File: src/rtl/bcd_digit_counter.sv
// Multi-digit BCD up/down counter with prescaled enable, parallel load and a
// time-multiplexed digit output. Define BCD_SAT_EN to saturate instead of wrapping.
module bcd_digit_counter #(
    parameter int DIGITS   = 2,
    parameter int PRESCALE = 1,
    localparam int SW      = (DIGITS > 1) ? $clog2(DIGITS) : 1
) (
    input  logic                  clk,
    input  logic                  rst,
    input  logic                  en,
    input  logic                  up,
    input  logic                  load,
    input  logic [4*DIGITS-1:0]   load_val,
    output logic [4*DIGITS-1:0]   bcd,
    output logic                  carry,
    output logic [SW-1:0]         scan_idx,
    output logic                  w,
    output logic                  x,
    output logic                  y,
    output logic                  z
);

    localparam logic [7:0]    PS_LAST  = 8'(PRESCALE - 1);
    localparam logic [SW-1:0] SCAN_MAX = SW'(DIGITS - 1);

    logic [7:0]           presc_r;
    logic [7:0]           presc_nxt_s;
    logic [4*DIGITS-1:0]  bcd_r;
    logic [4*DIGITS-1:0]  bcd_nxt_s;
    logic [4*DIGITS-1:0]  step_val_s;
    logic [4*DIGITS-1:0]  load_clean_s;
    logic                 wrap_s;
    logic                 chain_s;
    logic                 carry_r;
    logic                 carry_nxt_s;
    logic [SW-1:0]        scan_r;
    logic [SW-1:0]        scan_nxt_s;
    logic [3:0]           sel_digit_s;

    function automatic logic [3:0] sanitize(input logic [3:0] d);
        if (d > 4'd9) begin
            return 4'd0;
        end else begin
            return d;
        end
    endfunction

    // Returns {carry_out, digit}; a stray code above 9 is treated as 9.
    function automatic logic [4:0] digit_inc(input logic [3:0] d, input logic cin);
        if (!cin) begin
            return {1'b0, d};
        end else if (d >= 4'd9) begin
            return {1'b1, 4'd0};
        end else begin
            return {1'b0, d + 4'd1};
        end
    endfunction

    // Returns {borrow_out, digit}.
    function automatic logic [4:0] digit_dec(input logic [3:0] d, input logic bin);
        if (!bin) begin
            return {1'b0, d};
        end else if (d == 4'd0) begin
            return {1'b1, 4'd9};
        end else if (d > 4'd9) begin
            return {1'b0, 4'd9};
        end else begin
            return {1'b0, d - 4'd1};
        end
    endfunction

    // Ripple the +1/-1 through all digits and sanitise the load value.
    always_comb begin
        chain_s      = 1'b1;
        step_val_s   = bcd_r;
        load_clean_s = '0;
        for (int i = 0; i < DIGITS; i++) begin
            if (up) begin
                {chain_s, step_val_s[4*i +: 4]} = digit_inc(bcd_r[4*i +: 4], chain_s);
            end else begin
                {chain_s, step_val_s[4*i +: 4]} = digit_dec(bcd_r[4*i +: 4], chain_s);
            end
            load_clean_s[4*i +: 4] = sanitize(load_val[4*i +: 4]);
        end
        wrap_s = chain_s;
    end

    // Load beats step; the prescaler only moves on enabled, non-load cycles.
    always_comb begin
        presc_nxt_s = presc_r;
        bcd_nxt_s   = bcd_r;
        carry_nxt_s = 1'b0;
        if (load) begin
            presc_nxt_s = 8'd0;
            bcd_nxt_s   = load_clean_s;
        end else if (en) begin
            if (presc_r >= PS_LAST) begin
                presc_nxt_s = 8'd0;
                carry_nxt_s = wrap_s;
`ifdef BCD_SAT_EN
                if (wrap_s) begin
                    bcd_nxt_s = bcd_r;
                end else begin
                    bcd_nxt_s = step_val_s;
                end
`else
                bcd_nxt_s = step_val_s;
`endif
            end else begin
                presc_nxt_s = presc_r + 8'd1;
            end
        end else begin
            presc_nxt_s = presc_r;
        end
    end

    // Free-running digit scan index.
    always_comb begin
        scan_nxt_s = scan_r;
        if (scan_r >= SCAN_MAX) begin
            scan_nxt_s = '0;
        end else begin
            scan_nxt_s = scan_r + SW'(1);
        end
    end

    // Digit mux; indices beyond DIGITS-1 never occur but decode to zero.
    always_comb begin
        sel_digit_s = 4'd0;
        for (int i = 0; i < DIGITS; i++) begin
            if (scan_r == SW'(i)) begin
                sel_digit_s = bcd_r[4*i +: 4];
            end else begin
                sel_digit_s = sel_digit_s;
            end
        end
    end

    // State registers.
    always_ff @(posedge clk or posedge rst) begin
        if (rst) begin
            presc_r <= 8'd0;
            bcd_r   <= '0;
            carry_r <= 1'b0;
            scan_r  <= '0;
        end else begin
            presc_r <= presc_nxt_s;
            bcd_r   <= bcd_nxt_s;
            carry_r <= carry_nxt_s;
            scan_r  <= scan_nxt_s;
        end
    end

    assign bcd          = bcd_r;
    assign carry        = carry_r;
    assign scan_idx     = scan_r;
    assign {w, x, y, z} = sel_digit_s;

endmodule

File: config.mk
export PLATFORM = ihp-sg13g2
export DESIGN_NAME = bcd_digit_counter
export DESIGN_NICKNAME = d
export VERILOG_FILES = /design/src/rtl/bcd_digit_counter.sv
export SDC_FILE = /design/constraint.sdc
export NUM_CORES = 1
export LEC_CHECK = 0
export ABC_AREA = 1
export ABC_CLOCK_PERIOD_IN_PS = 1580
export CAP_MARGIN = 20
export CORE_AREA = 20 20 83 86
export CTS_BUF_LIST = sg13g2_buf_8
export CTS_CLUSTER_SIZE = 8
export DETAILED_ROUTE_END_ITERATION = 10
export DIE_AREA = 0 0 103 106
export DONT_BUFFER_PORTS = 1
export SLEW_MARGIN = 20
export SYNTH_ARGS = -nofsm -noshare
export SYNTH_HDL_FRONTEND = slang
export SYNTH_SLANG_ARGS = --single-unit
File: constraint.sdc
create_clock -name clk -period 1.58 [get_ports clk]
set_input_delay 0.158 -clock clk [delete_from_list [all_inputs] [get_ports clk]]
set_output_delay 0.158 -clock clk [all_outputs]
set_load 0.05 [all_outputs]
==> flow_summary.ini, run 1 <==
[setup_path]
cp_max_fo = 4
rr_startpoint = bcd[1]$_DFFE_PP0P_
worstSetupEndpointType = output pin
crit_type = register to output pin
arrival_ns = 1.03
start_kind = register
ff2ff_setup_slack_ns = 0.43
crit_required_ns = 1.42
rr_worst_depth = 6
timing.rr.end = bcd[2]$_DFFE_PP0P_

[sta]
hold_violations = 0
setup_viol = 0
worst_pin_slew_ns = 0.324
fmax_mhz = 844
rsz0062_at_grt = no
min_period_over_period = 0.750
relSlewSlack = 0.871
period_minus_slack_ns = 1.19
final.setup_skew_ns = 0.00126
drv_fanout = 0
drv_slew = 0
setup_tns_ns = 0

[synthesis]
synth_warnings = 1
syn_avg_cell_area_um2 = 11.8
seq_area_frac_synth = 0.327
ys_ff_latch = 10
syn_area_um2 = 1500
ys_types = 21
syn_inst = 127
synthesis.nets = 140

[final_layout]
final_cell_mix = nand2_1 (23), nand3_1 (18), a21oi_1 (17)
nets = 154
area_delta_synth_final_pct = 8.61
final_common_cell = nand2_1
drive_above_1_share = 0.0719
diodes = 0

[placement]
gp_congestion = 0.515
hpwl_mm = 2.72
portBuffers = 0

[flow_run]
max-cap-violations = 0

[clocking]
postCtsHoldBufs = 0
post-cts-setup-buffer-count = 0
cts-buffers-inserted = 3
clk_latency_ns = 0.12
h-tree-depth = 1
cts-resized-gates = 0
cts_root_buf = buf_8
clkTransAtPathRegs_ns = 0.02
cts.sinks = 10
clk_path_buf_depth = 2
cts_tree = built

[routing]
wire_per_inst_um = 23.3
ant_nets = 0
dr.first_iter.drc_count = 41
vias = 851
dr.pass1.iters = 4
viasPerCell = 6.12
drc = 0
drt-total-wl_mm = 3.23

[hold_path]
hp-start = load
hp-class = input port to register
whs_endpoint = bcd[3]$_DFFE_PP0P_
whs_path_depth = 2

[global_route]
grt_usage = 0.0453
grt_overflow = 0
grt_max_degree = 10
grt_pass1_wl_mm = 5.26
grt_pass1_vias = 856
antenna_found_initial = 0

[pwr]
cellLeakagePower_nw = 138
power_density_nw_per_um2 = 576
power_mw = 0.936
ir_drop_mv = 3.04

[floorplan]
num_rows = 16
initial_core_util = 0.397
die_w_um = 103
core_area_um2 = 3770
io_pins = 27
dieArea_um2 = 10900
fp.dieH_um = 106
nWellTaps = 0

[status]
status = finished, final reports clean
## registers in the layout, indices dropped and copies added, names as in the netlist
register / cells
bcd: 8
carry: 1
scan_idx: 1
## metal layers
metal   wire length, um  up-vias  global-route usage
Metal3             1520        8              0.0701
Metal1                -      461                   -
Metal2             1640      382               0.118
Metal4               69        0                   0
Metal5                0        -                   0
## per-stage QoR
stage / utilization / hold slack, ns / instance area, um^2 / std cells / worst slack (ns)
6_report: 0.431 / 0.174 / 1630 / 139 / 0.395
3_5_place_dp: 0.412 / 0.302 / 1550 / 136 / 0.451
2_1_floorplan: - / 0.295 / 1500 / 127 / 0.479
5_1_grt: 0.431 / 0.172 / 1630 / 139 / 0.289
3_3_place_gp: 0.412 / 0.305 / 1550 / 136 / 0.476
4_1_cts: 0.431 / 0.171 / 1630 / 139 / 0.371
## cells by family (layout without fill, tap and decap cells)
group / count (synthesis) / in the layout / synth area share
buffers and inverters: 14 / 26 / 0.0594
muxes: 1 / 1 / 0.0133
xor gates and xnor gates: 3 / 3 / 0.0291
AOI/OAI and AO/OA: 28 / 28 / 0.175
DFF: 10 / 10 / 0.327
and+or+nand+nor: 71 / 71 / 0.396
## worst max-delay path, cell delays in order, from the launching register on
cell and delay, ns:
dfrbpq_1 0.19, buf_1 0.25, inv_1 0.13, o21ai_1 0.11
buf_1 0.23
## cell usage after synthesis, drive strengths merged
cell type / number / area, um^2
xnor2: 3 / 43.5
nor3: 1 / 9.07
inv: 12 / 67.1
nand3: 18 / 163
o21ai: 8 / 72.6
nand4: 1 / 10.9
dfrbpq: 10 / 490
nand2: 25 / 189
nand2b: 3 / 27.2
buf: 2 / 21.8
mux2: 1 / 20.0
nand3b: 1 / 12.7
nor2: 16 / 127
a21oi: 17 / 154
a21o: 1 / 12.7
a22oi: 2 / 21.7
nor2b: 6 / 54.4
## worst max path at each step
stage,slack [ns],end,from,cells past startpoint
final,0.39,y,bcd[1]$_DFFE_PP0P_,4
after global routing,0.29,y,bcd[1]$_DFFE_PP0P_,4
after CTS,0.37,y,bcd[1]$_DFFE_PP0P_,4
after detailed placement,0.45,bcd[2]$_DFFE_PP0P_,bcd[1]$_DFFE_PP0P_,6
after global placement,0.48,bcd[5]$_DFFE_PP0P_,bcd[0]$_DFFE_PP0P_,6
after floorplan,0.48,bcd[4]$_DFFE_PP0P_,bcd[2]$_DFFE_PP0P_,8
## power by group
group	switching, mW	internal, mW
Combinational	0.209	0.0882
Sequential	0.0511	0.387
Clock	0.0613	0.140
## cell type report
type,count,area (um^2)
clock buffers,3,70.8
fillers,255,2150
inverters,12,67.1
multi-input cells,103,918
flip-flops and latches,10,490
repair buffers,11,79.8
Note: power is estimated with default switching activity, not from simulation.
==> inputs of run 2 (changes only) <==
--- a/config.mk
+++ b/config.mk
@@ -6,7 +6,7 @@
 export NUM_CORES = 1
 export LEC_CHECK = 0
 export ABC_AREA = 1
-export ABC_CLOCK_PERIOD_IN_PS = 1580
+export ABC_CLOCK_PERIOD_IN_PS = 1190
 export CAP_MARGIN = 20
 export CORE_AREA = 20 20 83 86
 export CTS_BUF_LIST = sg13g2_buf_8
==> constraint.sdc (replaced) <==
create_clock -name clk -period 1.19 [get_ports clk]
set_input_delay 0.119 -clock clk [delete_from_list [all_inputs] [get_ports clk]]
set_output_delay 0.119 -clock clk [all_outputs]
set_load 0.05 [all_outputs]
==> run 2 against run 1 <==
Critical path depth up 2. Cell count up 2.2%. Core utilization up 0.77 points. Flip-flop and latch count unchanged. Largest cell class unchanged.
==> flow_summary.ini, run 2 (synthesized netlist as in run 1, its figures left out) <==
[setup_path]
ff2ff_setup_slack_ns = 0.10
start_kind = register
cp_max_fo = 5
crit_required_ns = 1.20
rr_worst_depth = 6
arrival_ns = 1.09
crit_type = register to register
worstSetupEndpointType = register

[sta]
relSlewSlack = 0.879
fmax_mhz = 921
drv_fanout = 0
hold_violations = 0
rsz0062_at_grt = no
final.setup_skew_ns = 0.00227
drv_slew = 0
setup_viol = 0
min_period_over_period = 0.912
period_minus_slack_ns = 1.09
worst_pin_slew_ns = 0.303
setup_tns_ns = 0

[floorplan]
dieArea_um2 = 10900
die_w_um = 103
num_rows = 16
core_area_um2 = 3770
fp.dieH_um = 106
initial_core_util = 0.397
nWellTaps = 0
io_pins = 27

[final_layout]
diodes = 0
nets = 157
area_delta_synth_final_pct = 10.5
final_common_cell = nand2_1
largest_reg_flops = 8
final_cell_mix = nand2_1 (23), nand3_1 (18), a21oi_1 (17)
regArea_um2 = 490
nFillCells = 266
fin_util = 0.438
drive_above_1_share = 0.0915
multiInputGateArea_um2 = 922

[status]
status = finished, final reports clean

[routing]
ant_nets = 0
wire_per_inst_um = 24.3
wl_metal2_mm = 1.84
drt-total-wl_mm = 3.45
drc = 0
dr.pass1.iters = 4
viasPerCell = 6.14
dr_wl_metal3_mm = 1.55
vias = 872
metal4_length_um = 54
dr.first_iter.drc_count = 40

[clocking]
postCtsHoldBufs = 0
cts.sinks = 10
clk_path_buf_depth = 2
cts-buffers-inserted = 3
cts_tree = built
h-tree-depth = 1
clk_latency_ns = 0.13
cts-resized-gates = 0
cts_root_buf = buf_8
clkTransAtPathRegs_ns = 0.03
post-cts-setup-buffer-count = 0

[global_route]
grt_util_metal2 = 0.116
grt.busiest_layer = Metal2
grt_pass1_vias = 864
grt_overflow = 0
grt_max_degree = 10
grt.metal4_usage = 0
antenna_found_initial = 0
grt_pass1_wl_mm = 5.37
grt_usage = 0.0456
use_metal3 = 0.0724

[pwr]
cellLeakagePower_nw = 135
ir_drop_mv = 3.76
power_density_nw_per_um2 = 763

[hold_path]
whs_path_depth = 2
hp-class = input port to register

[placement]
hpwl_mm = 2.84
gp_congestion = 0.517
portBuffers = 0

[flow_run]
max-cap-violations = 0
-- run 2: cell count changes in the layout (fill, tap and decap cells not counted) --
| cell | delta |
|---|---|
| buf_1 | +1 |
| buf_2 | +2 |
| nor2_1 | -1 |
| nor2_2 | +1 |
-- run 2: through the flow --
stage	instance area, um^2	cells	hold slack (ns)	worst slack, ns	total power [mW]
global route	1650	142	0.149	0.0188	1.33
finish	1650	142	0.134	0.104	1.26
CTS	1650	142	0.131	0.0957	1.27
global placement	1580	139	0.259	0.119	0.989
floorplan	1500	127	0.256	0.0891	0.894
detailed placement	1580	139	0.263	0.139	0.991
-- run 2: critical path, stage by stage (launching register included) --
cell and delay (ns):
dfrbpq_1 0.22, nor2_2 0.13, nand3_1 0.17, nand3_1 0.17
nand2_2 0.10, nor2b_1 0.09, a21oi_1 0.07
-- run 2: cell type report --
| class | count | share of cell area |
|---|---|---|
| Multi-Input combinational cell | 103 | 0.557 |
| Inverter | 12 | 0.0406 |
| Timing Repair Buffer | 14 | 0.0636 |
| Clock buffer | 3 | 0.0428 |
| Sequential cell | 10 | 0.296 |
-- run 2: path summary, 6_finish.rpt --
| path | start | end |
|---|---|---|
| worst max-delay path | bcd[1]$_DFFE_PP0P_ | bcd[5]$_DFFE_PP0P_ |
| worst min-delay path | load | bcd[3]$_DFFE_PP0P_ |
| worst max register to register | bcd[1]$_DFFE_PP0P_ | bcd[5]$_DFFE_PP0P_ |
| worst min register to register | bcd[6]$_DFFE_PP0P_ | bcd[6]$_DFFE_PP0P_ |
| max in group asynchronous | rst | scan_idx$_DFF_PP0_ |
| min in group asynchronous | rst | bcd[4]$_DFFE_PP0P_ |
-- run 2: metal layers --
metal | up-vias | share of wire
Metal4 | 0 | 0.016
Metal1 | 465 | -
Metal5 | - | 0
Metal3 | 19 | 0.45
Metal2 | 388 | 0.53
-- run 2: where the power goes --
| group | switching, mW | total, mW | internal (mW) |
|---|---|---|---|
| Combinational | 0.306 | 0.431 | 0.125 |
| Clock | 0.0905 | 0.276 | 0.186 |
| Sequential | 0.0423 | 0.556 | 0.514 |
==> inputs of run 3 (changes only) <==
--- a/config.mk
+++ b/config.mk
@@ -8,11 +8,12 @@
 export ABC_AREA = 1
 export ABC_CLOCK_PERIOD_IN_PS = 1190
 export CAP_MARGIN = 20
-export CORE_AREA = 20 20 83 86
+export CORE_AREA = 22 22 85 88
 export CTS_BUF_LIST = sg13g2_buf_8
+export CTS_CLUSTER_DIAMETER = 150
 export CTS_CLUSTER_SIZE = 8
 export DETAILED_ROUTE_END_ITERATION = 10
-export DIE_AREA = 0 0 103 106
+export DIE_AREA = 0 0 107 110
 export DONT_BUFFER_PORTS = 1
 export SLEW_MARGIN = 20
 export SYNTH_ARGS = -nofsm -noshare
==> run 3 against run 2 <==
Global-route usage shrank 0.48 points. Highest routed layer unchanged. Critical path depth shrank 2. Sequential power hardly changed. Cell count grew 0.70%. Clock skew is 0.0011 ns lower. Flip-flop and latch count stayed put. Routed wire length decreased by 4.4%. Core utilization shrank 2.8 points. Count of clock-buffer cells in the layout unchanged.
==> flow_summary.ini, run 3 (synthesized netlist as in run 1, its figures left out) <==
[final_layout]
largest_reg_flops = 8
fin_cells = 143
final_cell_mix = nand2_1 (23), nand3_1 (18), a21oi_1 (17)
fin_util = 0.410
diodes = 0
drive_above_1_share = 0.0839
nFillCells = 278
area_delta_synth_final_pct = 10.8
nets = 158
final_common_cell = nand2_1

[setup_path]
rr_worst_depth = 7
rr_startpoint = bcd[5]$_DFFE_PP0P_
worstSetupEndpointType = output pin
cp_max_fo = 6
crit_path_end = w
slowest_stage = buf_1
arrival_ns = 0.97
worstPathCellList = buf_1 -> nor2_1 -> a21oi_1 -> buf_2
ff2ff_setup_slack_ns = 0.18
slowest_delay_ns = 0.28
timing.rr.end = bcd[7]$_DFFE_PP0P_
crit_required_ns = 1.07
crit_type = register to output pin
startpoint = bcd[3]$_DFFE_PP0P_
start_kind = register

[sta]
relSlewSlack = 0.884
rsz0062_at_grt = no
setup_viol = 0
min_period_over_period = 0.915
hold_violations = 0
fmax_mhz = 918
drv_fanout = 0
worst_pin_slew_ns = 0.291
final.setup_skew_ns = 0.00118
period_minus_slack_ns = 1.09
drv_slew = 0
timing.final.ws_setup_ns = 0.101
whs_ns = 0.136
setup_tns_ns = 0

[floorplan]
nWellTaps = 0
io_pins = 27
die_w_um = 107
core_area_um2 = 4040
dieArea_um2 = 11800
initial_core_util = 0.370
fp.dieH_um = 110
num_rows = 17

[placement]
dp.cells = 140
gp_congestion = 0.475
portBuffers = 0
pre_cts_slack_ns = 0.195
hpwl_mm = 2.85

[clocking]
clk_latency_ns = 0.12
cts.sinks = 10
clk_path_buf_depth = 2
postCtsHoldBufs = 0
post-cts-setup-buffer-count = 0
cts-resized-gates = 0
h-tree-depth = 1
cts_tree = built
clkTransAtPathRegs_ns = 0.02
cts-buffers-inserted = 3
cts_root_buf = buf_8

[routing]
wl_metal2_mm = 1.91
drt-total-wl_mm = 3.30
drc = 0
dr.first_iter.drc_count = 30
metal4_length_um = 81
wire_per_inst_um = 23.1
viasPerCell = 6.04
ant_nets = 0
vias = 864
dr.pass1.iters = 4
dr_wl_metal3_mm = 1.31

[pwr]
power_frac_seq = 0.446
cellLeakagePower_nw = 153
swShare = 0.342
switchingPower_mw = 0.428
power_density_nw_per_um2 = 756
combPwrFrac = 0.344
internal_power_mw = 0.825
ir_drop_mv = 5.25
clkPwrFrac = 0.209

[global_route]
grt_pass1_wl_mm = 5.26
grt_overflow = 0
grt_usage = 0.0408
grt_max_degree = 10
grt_pass1_vias = 852
antenna_found_initial = 0

[status]
status = finished, final reports clean

[flow_run]
max-cap-violations = 0

[hold_path]
hp-class = input port to register
## run 3: cell types whose count changed in the layout (fill, tap and decap cells not counted)
| cell | previous run | this run |
|---|---|---|
| buf_1 | 12 | 13 |
| nor2_2 | 4 | 3 |
| nor2_1 | 12 | 13 |
## run 3: stage by stage
stage	area (um^2)	power, mW
2_1_floorplan	1500	0.894
3_3_place_gp	1590	0.993
3_5_place_dp	1590	0.998
4_1_cts	1660	1.26
5_1_grt	1660	1.32
6_report	1660	1.25
## run 3: cell type report
type / count / area, um^2 / area share
Sequential cell: 10 / 490 / 0.295
Multi-Input combinational cell: 103 / 918 / 0.554
Timing Repair Buffer: 15 / 112 / 0.0678
Clock buffer: 3 / 70.8 / 0.0427
Inverter: 12 / 67.1 / 0.0405
## run 3: power groups by stage
| stage | combinational, mW | clock (mW) | sequential (mW) |
|---|---|---|---|
| 2_1_floorplan | 0.256 | 0 | 0.639 |
| 3_3_place_gp | 0.431 | 0 | 0.563 |
| 3_5_place_dp | 0.434 | 0 | 0.564 |
| 4_1_cts | 0.436 | 0.267 | 0.561 |
| 5_1_grt | 0.473 | 0.277 | 0.566 |
| 6_report | 0.432 | 0.263 | 0.559 |
## run 3: worst min-delay path by stage
stage | slack [ns] | depth (start not counted) | startpoint | to
floorplan | 0.26 | 2 | load_val[0] | bcd[0]$_DFFE_PP0P_
global placement | 0.26 | 2 | load | bcd[3]$_DFFE_PP0P_
detailed placement | 0.26 | 2 | load_val[0] | bcd[0]$_DFFE_PP0P_
CTS | 0.13 | 2 | load_val[0] | bcd[0]$_DFFE_PP0P_
global route | 0.15 | 2 | load_val[0] | bcd[0]$_DFFE_PP0P_
finish | 0.14 | 2 | load | bcd[0]$_DFFE_PP0P_
## run 3: critical path: cells and delay by family (launching register included)
kind	cells	cell delay, ns
buffers and inverters	2	0.44
DFF	1	0.24
and+or+nand+nor	1	0.09
AOI/OAI and AO/OA	1	0.08
## run 3: metal layers
metal	GRT usage	share of wire	up-vias
Metal2	0.114	0.58	384
Metal4	0	0.025	0
Metal1	-	-	467
Metal5	0	0	-
Metal3	0.0557	0.40	13
